<file path="src/rtl/ks_pluck_sequencer.sv">
// Note-table sequencer driving pluck/period/prbs/drum of one ks_string voice.
// Per-note drum select is compiled in with KS_SEQ_DRUM_EN; otherwise drum_o is tied low.
module ks_pluck_sequencer #(
  parameter int unsigned DATA_WIDTH   = 8,
  parameter int unsigned PRBS_WIDTH   = 2,
  parameter int unsigned MAX_LENGTH   = 10,
  parameter int unsigned DEPTH        = 16,
  parameter int unsigned DUR_WIDTH    = 4,
  parameter int unsigned TICK_DIV     = 1000,
  parameter int unsigned PLUCK_CYCLES = 4,
  localparam int unsigned AW          = $clog2(DEPTH),
`ifdef KS_SEQ_DRUM_EN
  localparam int unsigned ENTRY_W     = DUR_WIDTH + DATA_WIDTH + 1
`else
  localparam int unsigned ENTRY_W     = DUR_WIDTH + DATA_WIDTH
`endif
) (
  input  logic                  clk_i,
  input  logic                  rst,
  input  logic                  wr_en_i,
  input  logic [AW-1:0]         wr_addr_i,
  input  logic [ENTRY_W-1:0]    wr_data_i,
  input  logic                  start_i,
  input  logic                  stop_i,
  input  logic                  loop_en_i,
  output logic                  pluck_o,
  output logic [DATA_WIDTH-1:0] period_o,
  output logic [PRBS_WIDTH-1:0] prbs_o,
  output logic                  drum_o,
  output logic                  busy_o,
  output logic                  done_o,
  output logic [AW-1:0]         note_idx_o
);

  localparam int unsigned CW = DUR_WIDTH + $clog2(TICK_DIV + 1);
  localparam int unsigned PW = $clog2(PLUCK_CYCLES + 1);
  localparam logic [DATA_WIDTH-1:0] MaxLen    = DATA_WIDTH'(MAX_LENGTH);
  localparam logic [CW-1:0]         TickDiv   = CW'(TICK_DIV);
  localparam logic [PW-1:0]         PluckLast = PW'(PLUCK_CYCLES - 1);
  localparam logic [15:0]           LfsrSeed  = 16'hACE1;

  if (TICK_DIV <= PLUCK_CYCLES) begin : g_bad_tick_div
    $error("ks_pluck_sequencer: TICK_DIV must be greater than PLUCK_CYCLES");
  end
  if (PRBS_WIDTH > 16 || PRBS_WIDTH == 0) begin : g_bad_prbs_width
    $error("ks_pluck_sequencer: PRBS_WIDTH must be 1..16");
  end
  if (PLUCK_CYCLES == 0 || MAX_LENGTH == 0) begin : g_bad_lengths
    $error("ks_pluck_sequencer: PLUCK_CYCLES and MAX_LENGTH must be nonzero");
  end

  typedef enum logic [1:0] {StIdle, StFetch, StPlay} state_e;

  state_e                  r_state, w_state_d;
  // One extra index bit marks "walked past the last entry".
  logic [AW:0]             r_idx, w_idx_d;
  logic [CW-1:0]           r_cnt, w_cnt_d;
  logic [PW-1:0]           r_pk_cnt, w_pk_cnt_d;
  logic                    r_pluck, w_pluck_d;
  logic [DATA_WIDTH-1:0]   r_period, w_period_d;
  logic                    r_drum, w_drum_d;
  logic                    r_busy, w_busy_d;
  logic                    r_done, w_done_d;
  logic [AW-1:0]           r_note_idx, w_note_idx_d;
  logic [15:0]             r_lfsr;
  logic                    w_lfsr_fb;

  logic [ENTRY_W-1:0]      r_mem [DEPTH];
  logic [ENTRY_W-1:0]      r_rd_data;
  logic [AW-1:0]           w_rd_addr;
  logic [DUR_WIDTH-1:0]    w_ent_dur;
  logic [DATA_WIDTH-1:0]   w_ent_per;
  logic                    w_ent_drum;
  logic [DATA_WIDTH-1:0]   w_per_clamped;
  logic [CW-1:0]           w_dur_cycles;
  logic                    w_seq_end;

  assign w_ent_per  = r_rd_data[DATA_WIDTH-1:0];
  assign w_ent_dur  = r_rd_data[DATA_WIDTH +: DUR_WIDTH];
`ifdef KS_SEQ_DRUM_EN
  assign w_ent_drum = r_rd_data[ENTRY_W-1];
`else
  assign w_ent_drum = 1'b0;
`endif

  assign w_per_clamped = (w_ent_per > MaxLen) ? MaxLen : w_ent_per;
  assign w_dur_cycles  = CW'(w_ent_dur) * TickDiv - CW'(1);
  assign w_seq_end     = r_idx[AW] || (w_ent_dur == '0);

  // The read is issued on the edge entering FETCH, so the entry is valid during FETCH.
  assign w_rd_addr = w_idx_d[AW-1:0];

  always_ff @(posedge clk_i) begin
    if (wr_en_i) begin
      r_mem[wr_addr_i] <= wr_data_i;
    end
    r_rd_data <= r_mem[w_rd_addr];
  end

  assign w_lfsr_fb = r_lfsr[0] ^ r_lfsr[2] ^ r_lfsr[3] ^ r_lfsr[5];

  always_comb begin
    w_state_d    = r_state;
    w_idx_d      = r_idx;
    w_cnt_d      = r_cnt;
    w_pk_cnt_d   = r_pk_cnt;
    w_pluck_d    = r_pluck;
    w_period_d   = r_period;
    w_drum_d     = r_drum;
    w_note_idx_d = r_note_idx;
    w_busy_d     = r_busy;
    w_done_d     = 1'b0;

    if (stop_i) begin
      w_state_d = StIdle;
      w_pluck_d = 1'b0;
      w_busy_d  = 1'b0;
    end else begin
      case (r_state)
        StIdle: begin
          if (start_i) begin
            w_state_d = StFetch;
            w_idx_d   = '0;
            w_busy_d  = 1'b1;
          end
        end

        StFetch: begin
          w_pluck_d = 1'b0;
          if (w_seq_end) begin
            // idx != 0 guard keeps an empty table from looping forever.
            if (loop_en_i && (r_idx != '0)) begin
              w_idx_d = '0;
            end else begin
              w_state_d = StIdle;
              w_busy_d  = 1'b0;
              w_done_d  = 1'b1;
            end
          end else begin
            w_state_d    = StPlay;
            w_cnt_d      = w_dur_cycles;
            w_pk_cnt_d   = PluckLast;
            w_pluck_d    = (w_ent_per != '0);
            w_drum_d     = w_ent_drum;
            w_note_idx_d = r_idx[AW-1:0];
            if (w_ent_per != '0) begin
              w_period_d = w_per_clamped;
            end
          end
        end

        StPlay: begin
          if (r_pk_cnt != '0) begin
            w_pk_cnt_d = r_pk_cnt - 1'b1;
          end else begin
            w_pluck_d = 1'b0;
          end
          if (r_cnt == '0) begin
            w_state_d = StFetch;
            w_idx_d   = r_idx + 1'b1;
            w_pluck_d = 1'b0;
          end else begin
            w_cnt_d = r_cnt - 1'b1;
          end
        end

        default: begin
          w_state_d = StIdle;
          w_pluck_d = 1'b0;
          w_busy_d  = 1'b0;
        end
      endcase
    end
  end

  always_ff @(posedge clk_i) begin
    if (rst) begin
      r_state    <= StIdle;
      r_idx      <= '0;
      r_cnt      <= '0;
      r_pk_cnt   <= '0;
      r_pluck    <= 1'b0;
      r_period   <= DATA_WIDTH'(1);
      r_drum     <= 1'b0;
      r_busy     <= 1'b0;
      r_done     <= 1'b0;
      r_note_idx <= '0;
      r_lfsr     <= LfsrSeed;
    end else begin
      r_state    <= w_state_d;
      r_idx      <= w_idx_d;
      r_cnt      <= w_cnt_d;
      r_pk_cnt   <= w_pk_cnt_d;
      r_pluck    <= w_pluck_d;
      r_period   <= w_period_d;
      r_drum     <= w_drum_d;
      r_busy     <= w_busy_d;
      r_done     <= w_done_d;
      r_note_idx <= w_note_idx_d;
      r_lfsr     <= {w_lfsr_fb, r_lfsr[15:1]};
    end
  end

  assign pluck_o    = r_pluck;
  assign period_o   = r_period;
  assign prbs_o     = r_lfsr[PRBS_WIDTH-1:0];
  assign drum_o     = r_drum;
  assign busy_o     = r_busy;
  assign done_o     = r_done;
  assign note_idx_o = r_note_idx;

endmodule

</file>
<file path="config.mk">
export PLATFORM = asap7
export DESIGN_NAME = ks_pluck_sequencer
export DESIGN_NICKNAME = d
export VERILOG_FILES = /design/src/rtl/ks_pluck_sequencer.sv
export SDC_FILE = /design/constraint.sdc
export NUM_CORES = 1
export LEC_CHECK = 0
export CORE_MARGIN = 3
export CORE_UTILIZATION = 30
export CORNER = WC
export CTS_CLUSTER_SIZE = 24
export DETAILED_ROUTE_END_ITERATION = 12
export DONT_BUFFER_PORTS = 1
export PLACE_DENSITY = 0.57
export SYNTH_ARGS = -nofsm -noshare
export SYNTH_HDL_FRONTEND = slang
export SYNTH_SLANG_ARGS = --single-unit
export TNS_END_PERCENT = 10
</file>
<file path="constraint.sdc">
# times in ps, capacitances in fF
create_clock -name clk_i -period 806 [get_ports clk_i]
set_input_delay 120.9 -clock clk_i [delete_from_list [all_inputs] [get_ports clk_i]]
set_output_delay 120.9 -clock clk_i [all_outputs]
set_load 10 [all_outputs]
</file>
==> results of run 1 <==
-- cells by family after synthesis --
| kind of cell | share of synthesized area |
|---|---|
| compound gates | 0.273 |
| flops | 0.430 |
| xor+xnor | 0.0102 |
| simple gates | 0.223 |
| other cells | 0.000253 |
| buf+inv | 0.0636 |
-- cell usage in the layout (no fill, tap or decap), types with 17 or more instances in the layout --
| cell type | Yosys | routed |
|---|---|---|
| AND2x2 | 60 | 60 |
| OA211x2 | 20 | 20 |
| NAND2x1 | 210 | 210 |
| AOI22x1 | 25 | 25 |
| AO21x1 | 146 | 145 |
| AO32x1 | 28 | 28 |
| AND3x1 | 18 | 18 |
| DFFHQNx1 | 255 | 255 |
| NOR2x1 | 106 | 106 |
| BUFx2 | 104 | 22 |
| AOI211x1 | 17 | 17 |
| INVx1 | 43 | 43 |
| OA21x2 | 127 | 127 |
| OR3x1 | 17 | 17 |
-- cell type report --
type | count | share of cell area
clock inverters | 3 | 0.00311
inverters | 43 | 0.0105
flip-flops and latches | 255 | 0.417
well taps | 176 | 0.0288
clock buffers | 25 | 0.0344
tie cells | 5 | 0.00123
repair buffers | 27 | 0.0132
multi-input cells | 876 | 0.492
-- metal layers --
metal	vias to the layer above	track usage
M3	460	0.0877
M5	2	0.0117
M7	-	0.000990
M2	6201	0.119
M1	4258	-
M4	83	0.0123
M6	2	0
-- state kept, by name, summed over array words and instances, names as in the netlist --
register / count
busy_o: 1
done_o: 1
note_idx_o: 4
period_o: 4
pluck_o: 1
r_cnt: 14
r_idx: 5
r_lfsr: 16
r_mem: 192
r_pk_cnt: 3
r_rd_data: 12
r_state: 2
-- worst max path at each step --
stage / slack (ps) / endpoint
floorplan: 218 / r_rd_data[4]$_DFF_P_
global placement: 108 / r_rd_data[2]$_DFF_P_
detailed placement: 101 / r_rd_data[5]$_DFF_P_
CTS: 84 / r_rd_data[5]$_DFF_P_
global route: 50 / r_rd_data[5]$_DFF_P_
finish: 72 / r_rd_data[5]$_DFF_P_
-- stage by stage --
| stage | hold slack [ps] | utilization | cells |
|---|---|---|---|
| floorplan | 67.4 | - | 1298 |
| global placement | 68.1 | 0.301 | 1381 |
| detailed placement | 68.6 | 0.301 | 1381 |
| CTS | 3.16 | 0.313 | 1410 |
| global route | 1.27 | 0.313 | 1410 |
| finish | 5.25 | 0.313 | 1410 |
-- what timing repair did --
action,CTS,global route
hold buffers,1,0
resized for setup,0,0
endpoints found under the hold margin,20,0
setup buffers,0,0
-- power by group through the flow --
stage	combinational [mW]	sequential (mW)	clock, mW
floorplan	0.150	0.435	0
global placement	0.152	0.441	0
detailed placement	0.153	0.441	0
CTS	0.155	0.432	0.233
global route	0.162	0.436	0.242
finish	0.154	0.432	0.231
-- synthesized netlist by cell type --
cell,number
XOR2x2,7
TIELOx1,1
AND4x1,10
AO211x2,1
OR2x2,9
XNOR2x2,4
AND5x1,2
AO31x2,1
OR3x1,17
OA221x2,1
AO221x1,5
OA21x2,127
AO21x1,146
INVx1,43
AND3x1,18
OAI21x1,5
OR4x1,1
AOI211x1,17
AND4x2,2
BUFx6f,4
OA22x2,15
NAND2x1,210
OR4x2,1
NOR2x1,106
AOI22x1,25
OA31x2,1
DFFHQNx1,255
AO32x1,28
OAI22x1,16
NAND3x1,1
AOI221x1,1
BUFx2,104
AND2x2,60
AO22x1,12
AOI21x1,7
BUFx3,11
OA211x2,20
-- worst max-delay path, cell delays in order (launching register included) --
cell and delay (ps):
DFFHQNx1 111, AND4x1 101, AND4x2 81, NAND2x1 36
OR2x2 49, BUFx3 90, NAND2x1 38, BUFx2 95
OA211x2 72, AOI211x1 19
==> flow_metrics.env, run 1 <==
export IMPL_outcome="complete, no violations"
export IMPL_io_pins=40
export IMPL_post_drt_wl_per_cell_um=2.62
export IMPL_io_buffer_count=0
export IMPL_clockBufferDepth=3
export IMPL_p_switching_mw=0.208
export IMPL_fin_skew_ps=11.6
export IMPL_antenna_cells=0
export IMPL_min_delay_start="stop_i"
export IMPL_highest_layer="M7"
export IMPL_syn_inst=1294
export IMPL_seqPwrFrac=0.529
export IMPL_grt_first_pass_wirelength_um=5520
export IMPL_grt_max_degree=44
export IMPL_finalCritPeriodShare=0.911
export IMPL_period_needed_ps=734
export IMPL_drt_iter0_markers=271
export IMPL_ys_seq_area_frac=0.430
export IMPL_slew_viol_final=0
export IMPL_netlist_area_um2=173
export IMPL_crit_start="r_cnt[0]$_SDFFE_PP0P_"
export IMPL_place_ws_ps=101
export IMPL_reg2reg_depth=9
export IMPL_p_sw_frac=0.254
export IMPL_ant_nets=0
export IMPL_rr_endpoint="r_rd_data[5]$_DFF_P_"
export IMPL_p_clk_frac=0.282
export IMPL_r2r_slack_ps=72
export IMPL_cts_tree="built"
export IMPL_tightestPinTransition_ps=267
export IMPL_synth_area_leaders="DFFHQNx1 43%, NAND2x1 11%, OA21x2 7.5%"
export IMPL_setup_viol_count_final=0
export IMPL_drv_cap=0
export IMPL_seqCellArea_um2=74.4
export IMPL_arrival_ps=836
export IMPL_initial_core_util=0.304
export IMPL_slew_headroom=0.166
export IMPL_rsz0062_at_grt="false"
export IMPL_p_total_mw=0.817
export IMPL_setup_ws_ps=71.8
export IMPL_synth_seq_cells=255
export IMPL_m2Wirelength_um=1650
export IMPL_hold_viol_final=0
export IMPL_crit_required_ps=907
export IMPL_area_growth_pct=3.02
export IMPL_layout_nets=1246
export IMPL_route_detailed_drc=0
export IMPL_clkSinkCount=255
export IMPL_hold_depth=2
export IMPL_cts_buffers=16
export IMPL_critPathMaxFanout=37
export IMPL_num_vias=11000
export IMPL_wirelength_um=3690
export IMPL_synth_top_area_share=0.430
export IMPL_fmax_ghz=1.36
export IMPL_path_class="reg -> reg"
export IMPL_die_area_um2=901
export IMPL_pwr_share_comb=0.189
export IMPL_cp_start_kind="flop"
export IMPL_leakagePower_nw=2090
export IMPL_core_area_um2=570
export IMPL_wl_m3_um=1630
export IMPL_ir_worst_vdd_mv=1.51
export IMPL_drive_above_1_share=0.247
export IMPL_avgSynthCellArea_um2=0.134
export IMPL_end_kind="flop"
export IMPL_die_y_um=30.0
export IMPL_ctsHtreeMaxLevel=1
export IMPL_clk_pin_slew_worst_paths_ps=23
export IMPL_tns_ps=0
export IMPL_grt_overflow_total=0
export IMPL_gp_congestion=0.554
export IMPL_synth_cell_types=37
export IMPL_firstDrtPassIters=4
export IMPL_hold_end="r_state[1]$_SDFFE_PP0P_"
export IMPL_reg2reg_from="r_cnt[0]$_SDFFE_PP0P_"
export IMPL_multi_input_area_um2=87.7
export IMPL_clock_latency_ps=122
export IMPL_wl_m4_um=265
export IMPL_dpl_hpwl_um=2340
export IMPL_grt_total_usage=0.0475
export IMPL_fill_cells=2464
export IMPL_place_area_um2=172
export IMPL_min_path_type="in -> reg"
export IMPL_synth_warnings=1
export IMPL_fin_area_um2=178
export IMPL_die_x_um=30.0
export IMPL_power_density_nw_per_um2=4580
export IMPL_internal_power_mw=0.607
export IMPL_avgViaCountPerCell=7.81
export IMPL_grt_pass1_vias=9546
export IMPL_cts_root_buf="BUFx8"
export IMPL_synth_top_cell_by_area="DFFHQNx1"
export IMPL_rows=88
Note: power is estimated with default switching activity, not from simulation.
==> run 2: changes to the inputs <==
CORE_ASPECT_RATIO = 0.8   (was unset)
HOLD_SLACK_MARGIN = 10.0   (was unset)
==> run 2 against run 1 <==
Effect of this change: register-to-register slack better by 24 ps; highest routed layer is now M5; die area is 0.20% higher; largest cell class unchanged; critical endpoint is now r_rd_data[11]$_DFF_P_; flip-flop and latch count stayed put.
==> flow_metrics.env, run 2 (synthesis results as in run 1) <==
export IMPL_clkSinkCount=255
export IMPL_slew_viol_final=0
export IMPL_gp_congestion=0.533
export IMPL_whs_ps=17.9
export IMPL_avgViaCountPerCell=7.74
export IMPL_post_drt_wl_per_cell_um=2.70
export IMPL_cts_buffers=16
export IMPL_ant_nets=0
export IMPL_outcome="complete, no violations"
export IMPL_die_area_um2=903
export IMPL_die_y_um=27.5
export IMPL_grt_util_m4=0.0160
export IMPL_power_density_nw_per_um2=4540
export IMPL_path_class="reg -> reg"
export IMPL_grt_overflow_total=0
export IMPL_hold_end="done_o$_SDFF_PP0_"
export IMPL_layout_nets=1273
export IMPL_grt_total_usage=0.0506
export IMPL_reg2reg_from="r_cnt[0]$_SDFFE_PP0P_"
export IMPL_io_pins=40
export IMPL_regMostFlops="r_mem"
export IMPL_clk_pin_slew_worst_paths_ps=24
export IMPL_setup_viol_count_final=0
export IMPL_cts_root_buf="BUFx8"
export IMPL_leakagePower_nw=2100
export IMPL_rr_endpoint="r_rd_data[11]$_DFF_P_"
export IMPL_cts_tree="built"
export IMPL_route_detailed_drc=0
export IMPL_reg_top3="r_mem (192), r_lfsr (16), r_cnt (14)"
export IMPL_cp_start_kind="flop"
export IMPL_largest_reg_flops=192
export IMPL_ctsHtreeMaxLevel=1
export IMPL_crit_required_ps=895
export IMPL_end_kind="flop"
export IMPL_grt_first_pass_wirelength_um=5860
export IMPL_critPathMaxFanout=37
export IMPL_drt_iter0_markers=198
export IMPL_reg2reg_depth=9
export IMPL_grt_max_degree=56
export IMPL_tightestPinTransition_ps=238
export IMPL_layout_common_cells="255 x DFFHQNx1, 210 x NAND2x1, 145 x AO21x1"
export IMPL_ir_worst_vdd_mv=1.60
export IMPL_tns_ps=0
export IMPL_arrival_ps=800
export IMPL_fin_skew_ps=14.6
export IMPL_post_cts_repair_setup_buffers=0
export IMPL_wirelength_um=3930
export IMPL_min_delay_start="loop_en_i"
export IMPL_io_buffer_count=0
export IMPL_r2r_slack_ps=95
export IMPL_dpl_hpwl_um=2390
export IMPL_area_growth_pct=4.47
export IMPL_num_vias=11300
export IMPL_die_x_um=32.9
export IMPL_antenna_cells=0
export IMPL_grt_pass1_vias=9880
export IMPL_rsz0062_at_grt="false"
export IMPL_slew_headroom=0.256
export IMPL_core_area_um2=564
export IMPL_cts_resized=0
export IMPL_finalCritPeriodShare=0.882
export IMPL_clock_latency_ps=125
export IMPL_initial_core_util=0.307
export IMPL_clockBufferDepth=3
export IMPL_use_m3=0.0868
export IMPL_hold_viol_final=0
export IMPL_grt_util_m2=0.138
export IMPL_period_needed_ps=711
export IMPL_ctsHoldBuffers=27
export IMPL_busiest_layer="M2"
export IMPL_final_common_cell="DFFHQNx1"
export IMPL_drv_cap=0
export IMPL_fmax_ghz=1.41
export IMPL_hold_depth=2
export IMPL_firstDrtPassIters=4
export IMPL_min_path_type="in -> reg"
export IMPL_drive_above_1_share=0.263
export IMPL_rows=78
## run 2: layout make-up
cell class / count / area [um^2]
fill: 2516 / 383
multi-input combinational: 876 / 87.7
sequential: 255 / 74.4
tap: 196 / 5.72
clock buffer: 21 / 5.54
timing repair buffer: 54 / 4.21
inverter: 43 / 1.88
clock inverter: 7 / 1.20
tie: 5 / 0.219
## run 2: worst max path at each step
stage                           from                    end
5_1_grt        r_cnt[0]$_SDFFE_PP0P_  r_rd_data[10]$_DFF_P_
4_1_cts        r_cnt[0]$_SDFFE_PP0P_  r_rd_data[11]$_DFF_P_
3_5_place_dp   r_cnt[0]$_SDFFE_PP0P_   r_rd_data[1]$_DFF_P_
3_3_place_gp   r_cnt[0]$_SDFFE_PP0P_   r_rd_data[3]$_DFF_P_
2_1_floorplan                 stop_i   r_rd_data[4]$_DFF_P_
6_report       r_cnt[0]$_SDFFE_PP0P_  r_rd_data[11]$_DFF_P_
## run 2: routing by layer
metal | routed length (um) | part of all wire
M2 | 1850 | 0.47
M3 | 1640 | 0.42
M4 | 369 | 0.094
M5 | 67 | 0.017
M6 | 0 | 0
M7 | 0 | 0
## run 2: critical path: stages (launching register included)
cell      delay [ps]
DFFHQNx1         112
AND4x1            98
AND4x1            86
OA211x2           55
AO21x2            35
BUFx3             98
NAND2x1           35
BUFx2             62
OA211x2           59
AOI211x1          24
## run 2: metrics by stage
stage               cells  utilization  instance area, um^2  power (mW)  setup WS (ps)
floorplan            1298            -                  173       0.585            218
CTS                  1457        0.321                  181       0.824            101
detailed placement   1402        0.305                  172       0.594            113
global placement     1402        0.305                  172       0.594            123
global route         1457        0.321                  181       0.845           69.3
finish               1457        0.321                  181       0.821           95.5
## run 2: where the power goes
group,switching [mW],leakage (nW),internal (mW)
Sequential,0.0438,795,0.388
Combinational,0.0634,1180,0.0961
Clock,0.110,133,0.118
==> run 3: changes to the inputs <==
ABC_AREA = 1   (was unset)
CORE_MARGIN = 1.5   (was 3)
==> run 3 against run 2 <==
Effect of this change: non-clock buffer count is 1 higher; synthesized area rose by 14%; largest cell class unchanged; critical path type unchanged; die area shrank 9.1%; cell count grew 24%.
==> flow_metrics.env, run 3 <==
export IMPL_io_pins=40
export IMPL_avgViaCountPerCell=7.11
export IMPL_ir_worst_vdd_mv=1.33
export IMPL_drive_above_1_share=0.104
export IMPL_reg_top3="r_mem (192), r_lfsr (16), r_cnt (14)"
export IMPL_cts_buffers=16
export IMPL_m2Wirelength_um=1970
export IMPL_grt_max_degree=60
export IMPL_fmax_ghz=1.36
export IMPL_firstDrtPassIters=4
export IMPL_reg2reg_from="r_cnt[2]$_SDFFE_PP0P_"
export IMPL_crit_family="simple AND/OR/NAND/NOR gates"
export IMPL_synth_top_area_share=0.377
export IMPL_synth_warnings=1
export IMPL_slew_viol_final=0
export IMPL_num_vias=12800
export IMPL_fin_skew_ps=12.0
export IMPL_finalCritPeriodShare=0.915
export IMPL_min_path_type="in -> reg"
export IMPL_synth_seq_cells=255
export IMPL_initial_core_util=0.304
export IMPL_path_class="reg -> reg"
export IMPL_gp_congestion=0.571
export IMPL_tightestPinTransition_ps=269
export IMPL_ctsHtreeMaxLevel=1
export IMPL_cp_start_kind="flop"
export IMPL_wl_m4_um=301
export IMPL_rr_endpoint="r_rd_data[10]$_DFF_P_"
export IMPL_critPathBufInv=1
export IMPL_crit_slowest_cell="BUFx6f"
export IMPL_synthFlopType="DFFHQNx1"
export IMPL_area_growth_pct=3.86
export IMPL_synthTopCellsByCount="310 x NOR2x1, 255 x DFFHQNx1, 216 x INVx1, 190 x AO21x1, 157 x NAND2x1"
export IMPL_grt_first_pass_wirelength_um=6460
export IMPL_reg2reg_depth=14
export IMPL_post_cts_repair_setup_buffers=0
export IMPL_clkSinkCount=255
export IMPL_fin_area_um2=205
export IMPL_clk_pin_slew_worst_paths_ps=23
export IMPL_clock_latency_ps=123
export IMPL_hold_depth=2
export IMPL_crit_required_ps=900
export IMPL_cts_tree="built"
export IMPL_layout_nets=1608
export IMPL_synth_top_cell_by_area="DFFHQNx1"
export IMPL_drt_iter0_markers=317
export IMPL_ctsHoldBuffers=14
export IMPL_power_density_nw_per_um2=4280
export IMPL_multi_input_area_um2=103
export IMPL_ys_seq_area_frac=0.377
export IMPL_end_kind="flop"
export IMPL_arrival_ps=832
export IMPL_path_cells="NAND2x2, NOR2x2, NAND3x2, NOR2x2, NAND3x2, NOR2x1, NAND3x1, BUFx6f, NAND3x1, OAI21x1, OAI21x1, NOR2x1, NOR2x1, NOR2x1"
export IMPL_critPathMostFrequentCell="NOR2x1"
export IMPL_period_needed_ps=737
export IMPL_grt_overflow_total=0
export IMPL_rsz0062_at_grt="false"
export IMPL_highest_layer="M5"
export IMPL_tns_ps=0
export IMPL_post_drt_wl_per_cell_um=2.36
export IMPL_final_common_cell="NOR2x1"
export IMPL_io_buffer_count=0
export IMPL_syn_inst=1641
export IMPL_clockBufferDepth=3
export IMPL_wirelength_um=4270
export IMPL_r2r_slack_ps=69
export IMPL_rows=84
export IMPL_max_stage_delay_ps=112
export IMPL_setup_viol_count_final=0
export IMPL_dpl_hpwl_um=2770
export IMPL_drv_cap=0
export IMPL_fill_cells=2971
export IMPL_ant_nets=0
export IMPL_avgSynthCellArea_um2=0.120
export IMPL_netlist_area_um2=197
export IMPL_grt_pass1_vias=11200
export IMPL_largest_reg_flops=192
export IMPL_cts_resized=0
export IMPL_hold_end="busy_o$_SDFFE_PP0P_"
export IMPL_synth_most_common_cell="NOR2x1"
export IMPL_die_area_um2=820
export IMPL_core_area_um2=649
export IMPL_synth_area_leaders="DFFHQNx1 38%, NOR2x1 14%, OAI21x1 9.1%"
export IMPL_synthArstFlopShare=0
export IMPL_layout_common_cells="310 x NOR2x1, 255 x DFFHQNx1, 215 x INVx1"
export IMPL_cts_root_buf="BUFx8"
export IMPL_slew_headroom=0.158
export IMPL_antenna_cells=0
export IMPL_route_detailed_drc=0
export IMPL_hold_viol_final=0
export IMPL_die_x_um=31.7
export IMPL_regMostFlops="r_mem"
export IMPL_leakagePower_nw=2260
export IMPL_seqCellArea_um2=74.4
export IMPL_place_area_um2=197
export IMPL_die_y_um=25.9
export IMPL_outcome="complete, no violations"
export IMPL_min_delay_start="rst"
export IMPL_grt_total_usage=0.0621
export IMPL_synth_cell_types=33
export IMPL_wl_m3_um=1910
export IMPL_critPathMaxFanout=59
run 3: changes by cell type after synthesis, moves of 25 or more:
cell and delta:
NOR2x1 +204, INVx1 +173, OAI21x1 +149, OA21x2 -85, NAND3x1 +61, NAND2x1 -53
AO21x1 +44, AND2x2 -42, AO32x1 -27, AOI22x1 -25
run 3: worst max path at each step:
stage,from,to,slack [ps],cells past startpoint
after floorplan,r_cnt[2]$_SDFFE_PP0P_,r_rd_data[10]$_DFF_P_,181,14
after global placement,r_cnt[2]$_SDFFE_PP0P_,r_rd_data[1]$_DFF_P_,93,15
after detailed placement,r_cnt[2]$_SDFFE_PP0P_,r_rd_data[1]$_DFF_P_,82,15
after CTS,r_cnt[2]$_SDFFE_PP0P_,r_rd_data[8]$_DFF_P_,82,14
after global routing,r_cnt[2]$_SDFFE_PP0P_,r_rd_data[1]$_DFF_P_,44,15
final,r_cnt[2]$_SDFFE_PP0P_,r_rd_data[10]$_DFF_P_,69,14
run 3: worst reg2reg max path, stage by stage (launching register included):
cell and delay [ps]:
DFFHQNx1 111, NAND2x2 46, NOR2x2 38, NAND3x2 33, NOR2x2 38, NAND3x2 35, NOR2x1 27, NAND3x1 51
BUFx6f 113, NAND3x1 87, OAI21x1 29, OAI21x1 25, NOR2x1 29, NOR2x1 27, NOR2x1 21
run 3: power by group:
part	leakage [nW]	switching (mW)	internal, mW
clock network	138	0.105	0.129
registers	765	0.0356	0.390
logic	1350	0.108	0.106
total	2260	0.249	0.625
run 3: cell families after synthesis:
| logic type | share of synthesized area |
|---|---|
| AO/OA/AOI/OAI | 0.221 |
| XOR/XNOR | 0.00488 |
| other | 0.000222 |
| AND/OR/NAND/NOR | 0.298 |
| buffers and inverters | 0.0985 |
| flip-flops | 0.377 |
run 3: layout make-up:
cell class,count,share of cell area
sequential,255,0.363
tap,211,0.0301
inverter,217,0.0466
timing repair buffer,55,0.0226
multi-input combinational,1036,0.504
clock inverter,3,0.00107
tie,5,0.00107
clock buffer,23,0.0308
run 3: layer usage:
metal	vias up	global-route usage
M6	0	0
M5	0	0.00866
M4	63	0.0117
M1	5035	-
M2	7176	0.165
M3	551	0.116
M7	-	0
run 3: through the flow:
step                std cells  hold WS [ps]  worst slack (ps)  power [mW]   util
floorplan                1645          67.4               181       0.630      -
global placement         1765          69.5              92.5       0.645  0.304
detailed placement       1765          67.8              81.8       0.645  0.304
CTS                      1805          20.5              81.6       0.879  0.315
global route             1805          21.4              44.2       0.904  0.315
finish                   1805          27.6              68.7       0.875  0.315
